==> src/rtl/cmult_pipe.sv <==
// Pipelined signed fixed-point complex multiplier, C = A*B or A*conj(B).
// Three stages (products, rounded sums, shift + range check) behind a
// valid/ready handshake; all stages stall together when the output is held.
// Build option: define CMULT_SAT_EN to clamp out-of-range components;
// otherwise they wrap to the low W bits. ovf is flagged in both builds.
module cmult_pipe #(
  parameter int W    = 16,
  parameter int FRAC = 15
) (
  input  logic           clk,
  input  logic           reset,
  input  logic           in_valid,
  output logic           in_ready,
  input  logic [2*W-1:0] a,
  input  logic [2*W-1:0] b,
  input  logic           conj_b,
  output logic           out_valid,
  input  logic           out_ready,
  output logic [2*W-1:0] c,
  output logic           ovf
);

  localparam logic signed [2*W:0] RND = {{(2*W){1'b0}}, 1'b1} << (FRAC-1);

  // True when the rounded, shifted sum does not fit in W signed bits.
  function automatic logic range_ovf(input logic signed [2*W:0] x);
    range_ovf = !((&x[2*W:W-1]) || !(|x[2*W:W-1]));
  endfunction

  // Reduce the shifted sum to a W-bit component: clamp or wrap.
  function automatic logic [W-1:0] reduce(input logic signed [2*W:0] x);
`ifdef CMULT_SAT_EN
    if (range_ovf(x))
      reduce = x[2*W] ? {1'b1, {(W-1){1'b0}}} : {1'b0, {(W-1){1'b1}}};
    else
      reduce = x[W-1:0];
`else
    reduce = x[W-1:0];
`endif
  endfunction

  logic                  w_en;
  logic signed [W-1:0]   w_a_re, w_a_im, w_b_re, w_b_im;
  logic signed [2*W-1:0] w_rr, w_ii, w_ri, w_ir;

  logic                  r_vld_p1, r_conj_p1;
  logic signed [2*W-1:0] r_rr_p1, r_ii_p1, r_ri_p1, r_ir_p1;
  logic signed [2*W:0]   w_rr_x, w_ii_x, w_ri_x, w_ir_x;
  logic signed [2*W:0]   w_re_sum, w_im_sum;

  logic                  r_vld_p2;
  logic signed [2*W:0]   r_re_p2, r_im_p2;
  logic signed [2*W:0]   w_re_sh, w_im_sh;

  logic                  r_vld_p3, r_ovf_p3;
  logic [2*W-1:0]        r_c_p3;

  assign w_en      = !r_vld_p3 || out_ready;
  assign in_ready  = w_en;
  assign out_valid = r_vld_p3;
  assign c         = r_c_p3;
  assign ovf       = r_ovf_p3;

  assign w_a_re = a[2*W-1:W];
  assign w_a_im = a[W-1:0];
  assign w_b_re = b[2*W-1:W];
  assign w_b_im = b[W-1:0];

  assign w_rr = w_a_re * w_b_re;
  assign w_ii = w_a_im * w_b_im;
  assign w_ri = w_a_re * w_b_im;
  assign w_ir = w_a_im * w_b_re;

  // Stage 1: partial products, conj select and valid.
  always_ff @(posedge clk or posedge reset) begin
    if (reset) begin
      r_vld_p1  <= 1'b0;
      r_conj_p1 <= 1'b0;
      r_rr_p1   <= '0;
      r_ii_p1   <= '0;
      r_ri_p1   <= '0;
      r_ir_p1   <= '0;
    end else if (w_en) begin
      r_vld_p1  <= in_valid;
      r_conj_p1 <= conj_b;
      r_rr_p1   <= w_rr;
      r_ii_p1   <= w_ii;
      r_ri_p1   <= w_ri;
      r_ir_p1   <= w_ir;
    end
  end

  assign w_rr_x = {r_rr_p1[2*W-1], r_rr_p1};
  assign w_ii_x = {r_ii_p1[2*W-1], r_ii_p1};
  assign w_ri_x = {r_ri_p1[2*W-1], r_ri_p1};
  assign w_ir_x = {r_ir_p1[2*W-1], r_ir_p1};

  assign w_re_sum = (r_conj_p1 ? (w_rr_x + w_ii_x) : (w_rr_x - w_ii_x)) + RND;
  assign w_im_sum = (r_conj_p1 ? (w_ir_x - w_ri_x) : (w_ri_x + w_ir_x)) + RND;

  // Stage 2: real/imag sums with the rounding constant folded in.
  always_ff @(posedge clk or posedge reset) begin
    if (reset) begin
      r_vld_p2 <= 1'b0;
      r_re_p2  <= '0;
      r_im_p2  <= '0;
    end else if (w_en) begin
      r_vld_p2 <= r_vld_p1;
      r_re_p2  <= w_re_sum;
      r_im_p2  <= w_im_sum;
    end
  end

  assign w_re_sh = r_re_p2 >>> FRAC;
  assign w_im_sh = r_im_p2 >>> FRAC;

  // Stage 3: shifted result, overflow flag and output valid.
  always_ff @(posedge clk or posedge reset) begin
    if (reset) begin
      r_vld_p3 <= 1'b0;
      r_ovf_p3 <= 1'b0;
      r_c_p3   <= '0;
    end else if (w_en) begin
      r_vld_p3 <= r_vld_p2;
      r_ovf_p3 <= range_ovf(w_re_sh) || range_ovf(w_im_sh);
      r_c_p3   <= {reduce(w_re_sh), reduce(w_im_sh)};
    end
  end

endmodule

==> config.mk <==
export PLATFORM = asap7
export DESIGN_NAME = cmult_pipe
export DESIGN_NICKNAME = d
export VERILOG_FILES = /design/src/rtl/cmult_pipe.sv
export SDC_FILE = /design/constraint.sdc
export NUM_CORES = 2
export LEC_CHECK = 0
export BUFFER_PORTS_ARGS = -buffer_cell BUFx2_ASAP7_75t_R
export CORE_MARGIN = 1.2
export CORE_UTILIZATION = 55
export CORNER = TC
export DETAILED_ROUTE_END_ITERATION = 7
export GPL_ROUTABILITY_DRIVEN = 0
export HOLD_SLACK_MARGIN = 8.0
export PLACE_DENSITY = 0.76
export RECOVER_POWER = 50
export SLEW_MARGIN = 20
export SYNTH_ARGS = -nofsm -noshare
export SYNTH_HDL_FRONTEND = slang
export SYNTH_SLANG_ARGS = --single-unit
export TNS_END_PERCENT = 5
==> constraint.sdc <==
# times in ps, capacitances in fF
create_clock -name clk -period 1890 [get_ports clk]
set_input_delay 189 -clock clk [delete_from_list [all_inputs] [get_ports clk]]
set_output_delay 189 -clock clk [all_outputs]
set_load 0.5 [all_outputs]
# --- Word-level counts from Yosys, hierarchy flattened ---
# Cells that the tools add are included.
classes:
  addsub: 6
  n_mul: 4
  n_mux: 2
  reduce_logical: 13
op_table:
  columns: ["cell", "n"]
  rows:
  - ["16-bit by 16-bit multiplier with 32-bit output", 4]
  - ["32-bit by 32-bit adder with 33-bit output", 2]
  - ["33-bit by 16-bit adder with 33-bit output, second input constant", 2]
  - ["33-bit 2-to-1 mux", 2]
  - ["32-bit by 32-bit subtractor with 33-bit output", 2]
  - ["3-bit AND reduction", 2]
  - ["3-bit OR reduction", 2]
  - ["1-bit zero test", 5]
  - ["1-bit logical OR", 4]
totals:
  ff_bits: 231
  output_inout_bits: 35

# --- Longest topological paths before layout ---
depth:
  ltp_word: 5
  mapped_depth: 32

# --- Worst setup path before layout ---
# Ideal clock, no wire load.
synth_path:
  path_kind: "in2reg"
  start: "input port a[1]"
  end: "register r_ii_p1[26]"
  arrival_time_ps: 1180.6
  path_slack_ps: 690.3
  path_stages: 29
  n_path_buf: 3
  path_cell_list: "BUFx2 -> BUFx2 -> BUFx2 -> AND2x2 -> FAx1 -> INVx1 -> FAx1 -> OR3x1 -> INVx1 -> FAx1 -> XOR2x2 -> FAx1 -> INVx1 -> FAx1 -> MAJx2 -> OA221x2 -> OR2x2 -> OA21x2 -> OR4x1 -> OA211x2 -> OA222x2 -> OR2x2 -> MAJx2 -> MAJx2 -> OA21x2 -> MAJx2 -> MAJx2 -> XNOR2x2 -> AO21x1"
synth_between:
  elab_chain_len: 1
synth_lines:
  columns: ["element", "line", "source"]
  rows:
  - ["start, declared", "14", "input logic [2*W-1:0] a,"]
  - ["16-bit by 16-bit multiplier with 32-bit output", "70", "assign w_ii = w_a_im * w_b_im;"]
  - ["end signal, assigned", "87", "r_ii_p1 <= w_ii;"]
  - ["end, declared", "47", "logic signed [2*W-1:0] r_rr_p1, r_ii_p1, r_ri_p1, r_ir_p1;"]
# No other way between the ends.
# A chain may end at the register's enable or synchronous reset.

# --- Worst setup path in the final report ---
# Ends and elaborated chain as after synthesis.

==> metrics.yaml <==
layout_setup_ws_ps: 714
hold_viol: 0
grt_pass1_wl_um: 25500
seq_area_um2: 76.2
skew_ps: 7.61
drive_gt1_share_pct: 37.4
synth.top_cell.area_share_pct: 24.3
start_util_pct: 55.6
cp.required_ps: 1954
m3RoutedLength_um: 8150
crit_slowest_cell: "FAx1"
synth_ff_type: "DFFASRHQNx1"
clk_latency_ps: 85
die_h_um: 40.0
timing.final.crit_share_pct: 62.2
crit_arrival_ps: 1240
min_period_ps: 1176
areaGrowthSynthToFinish_pct: 1.34
startpoint_type: "primary input"
synth-seq-cells: 201
synth_area_leaders: "FAx1 24%, AND2x2 12%, DFFASRHQNx1 9.8%, XNOR2x2 9.1%, INVx1 9.0%"
grt_max_degree: 130
top_usage_layer: "M2"
fmax_mhz: 851
grt_usage_pct: 12.0
cts_root_buf: "BUFx8"
syn_avg_cell_area_um2: 0.113
dpl_worst_slack_ps: 635
post-cts-setup-buffers: 0
utilization_pct: 56.4
drc: 0
detail_route.wl_per_cell_um: 2.19
die_w_um: 40.0
m3_usage_pct: 25.7
final_area_um2: 788
ys_seq_area_share_pct: 9.80
worst-path-buf-inv: 4
setup_viol: 0
grt_pass1_vias: 50600
tightest_slew_ps: 640
cts_num_sinks: 201
use_m2_pct: 27.8
violations: "capacitance limit, slew limit"
yosysTopAreaCell: "FAx1"
synth_most_common_cell: "INVx1"
syn_area_um2: 778
syn_inst: 6892
maxCapViolations: 2
slew_viol_final: 319
m4_length_um: 2230
multiInputGateArea_um2: 606
wl_um: 15900
ctsHoldBuffers: 0
drt-initial-drc-count: 1424
diodes: 0
async_reset_ff_share_pct: 100
numCtsBuffers: 14
final_nets: 7895
path_clk_slew_ps: 16
cts_tree: "built"
outcome: "finished, violations left"
path_max_fanout: 34
ys_warn_count: 1
post_cts_resized: 0
ios: 104
hold_path.class: "flop to flop"
dpl_cell_area_um2: 782
path_delay_family: "adder cells"
critPathKind: "primary input to flop"
reg2reg_setup_slack_ps: 935
port-buffer-count: 103
via_count: 52500
hpwl_um: 13100
rsz0062_at_grt: "no"
fillers: 7299
wl_m2_um: 5200
synthDistinctLibCells: 48
cpPeakStageDelay_ps: 90
via_per_inst: 7.24
setup-tns-final_ps: 0
h-tree-depth: 1
rows: 138
core_region_area_um2: 1400
slew-limit-headroom_pct: -100
postRouteAntennaNets: 0
drtPass1Iterations: 7
clockBufferDepth: 3
gr-usage-m4_pct: 3.32
die_area_um2: 1600
netlist_top_cells_count: "1,609 x INVx1, 1,110 x AND2x2, 927 x FAx1"
overflow: 0
crit_path_end_kind: "flop"
==> cell usage in the layout, fill, tap and decap left out, drive strengths merged, types with 62 or more instances in the layout <==
master     Yosys  final
XOR2         252    252
OA21         195    195
OR2          135    135
AOI21         77     77
AO21         250    250
DFFASRHQN    201    201
AND2        1110   1110
TIEHI          1    201
INV         1610   1614
NAND2        270    270
OR3           93     93
FA           927    927
AND4          62     62
MAJ          180    180
AND3         173    173
NOR2         251    251
XNOR2        443    443
BUF          337    143
==> final timing paths <==
check                           startpoint          end  depth (start not counted)
worst max-delay path                  a[1]  r_ii_p1[26]                         27
worst min-delay path              r_vld_p2    out_valid                          1
worst max register to register   r_conj_p1  r_re_p2[32]                         20
worst min register to register    r_vld_p2    out_valid                          1
max in group asynchronous            reset  r_ii_p1[31]                          3
min in group asynchronous            reset  r_re_p2[16]                          2
==> sequential cells by signal, summed over array words and instances, names as in the netlist <==
signal     count
c             32
out_valid      1
ovf            1
r_conj_p1      1
r_ii_p1       32
r_im_p2       18
r_ir_p1       32
r_re_p2       18
r_ri_p1       32
r_rr_p1       32
r_vld_p1       1
r_vld_p2       1
==> cell type report <==
cell class	instances	area share, %
clock buffer	15	0.555
tap	346	1.28
timing repair buffer	128	1.27
inverter	1610	8.94
tie	201	1.12
multi-input combinational	4743	76.9
clock inverter	9	0.266
sequential	201	9.67
==> metrics by stage <==
stage,cells,hold WS (ps)
after floorplan,7092,53.2
after global placement,7228,54.4
after detailed placement,7228,55.9
after CTS,7252,51.9
after global routing,7253,54.6
final,7253,52.4
==> kinds of logic (layout without fill, tap and decap cells) <==
logic type      Yosys count  count (layout)  share of synthesized area, %
fa+ha+maj              1107            1107                          27.4
xor+xnor                695             695                          14.3
buf+inv                1947            1762                          12.3
other cells               1             201                       0.00562
flops                   201             201                          9.80
simple gates           2197            2197                          25.4
compound gates          744             744                          10.8
==> per-layer routing <==
layer / up-vias / share of wire, %
M3: 3273 / 51
M5: 4 / 1.8
M1: 18400 / -
M7: - / 0
M4: 169 / 14
M2: 30600 / 33
M6: 0 / 0.025
Power is not shown: default switching activity piles up to over one toggle a cycle in this logic, so the estimate is an artifact.
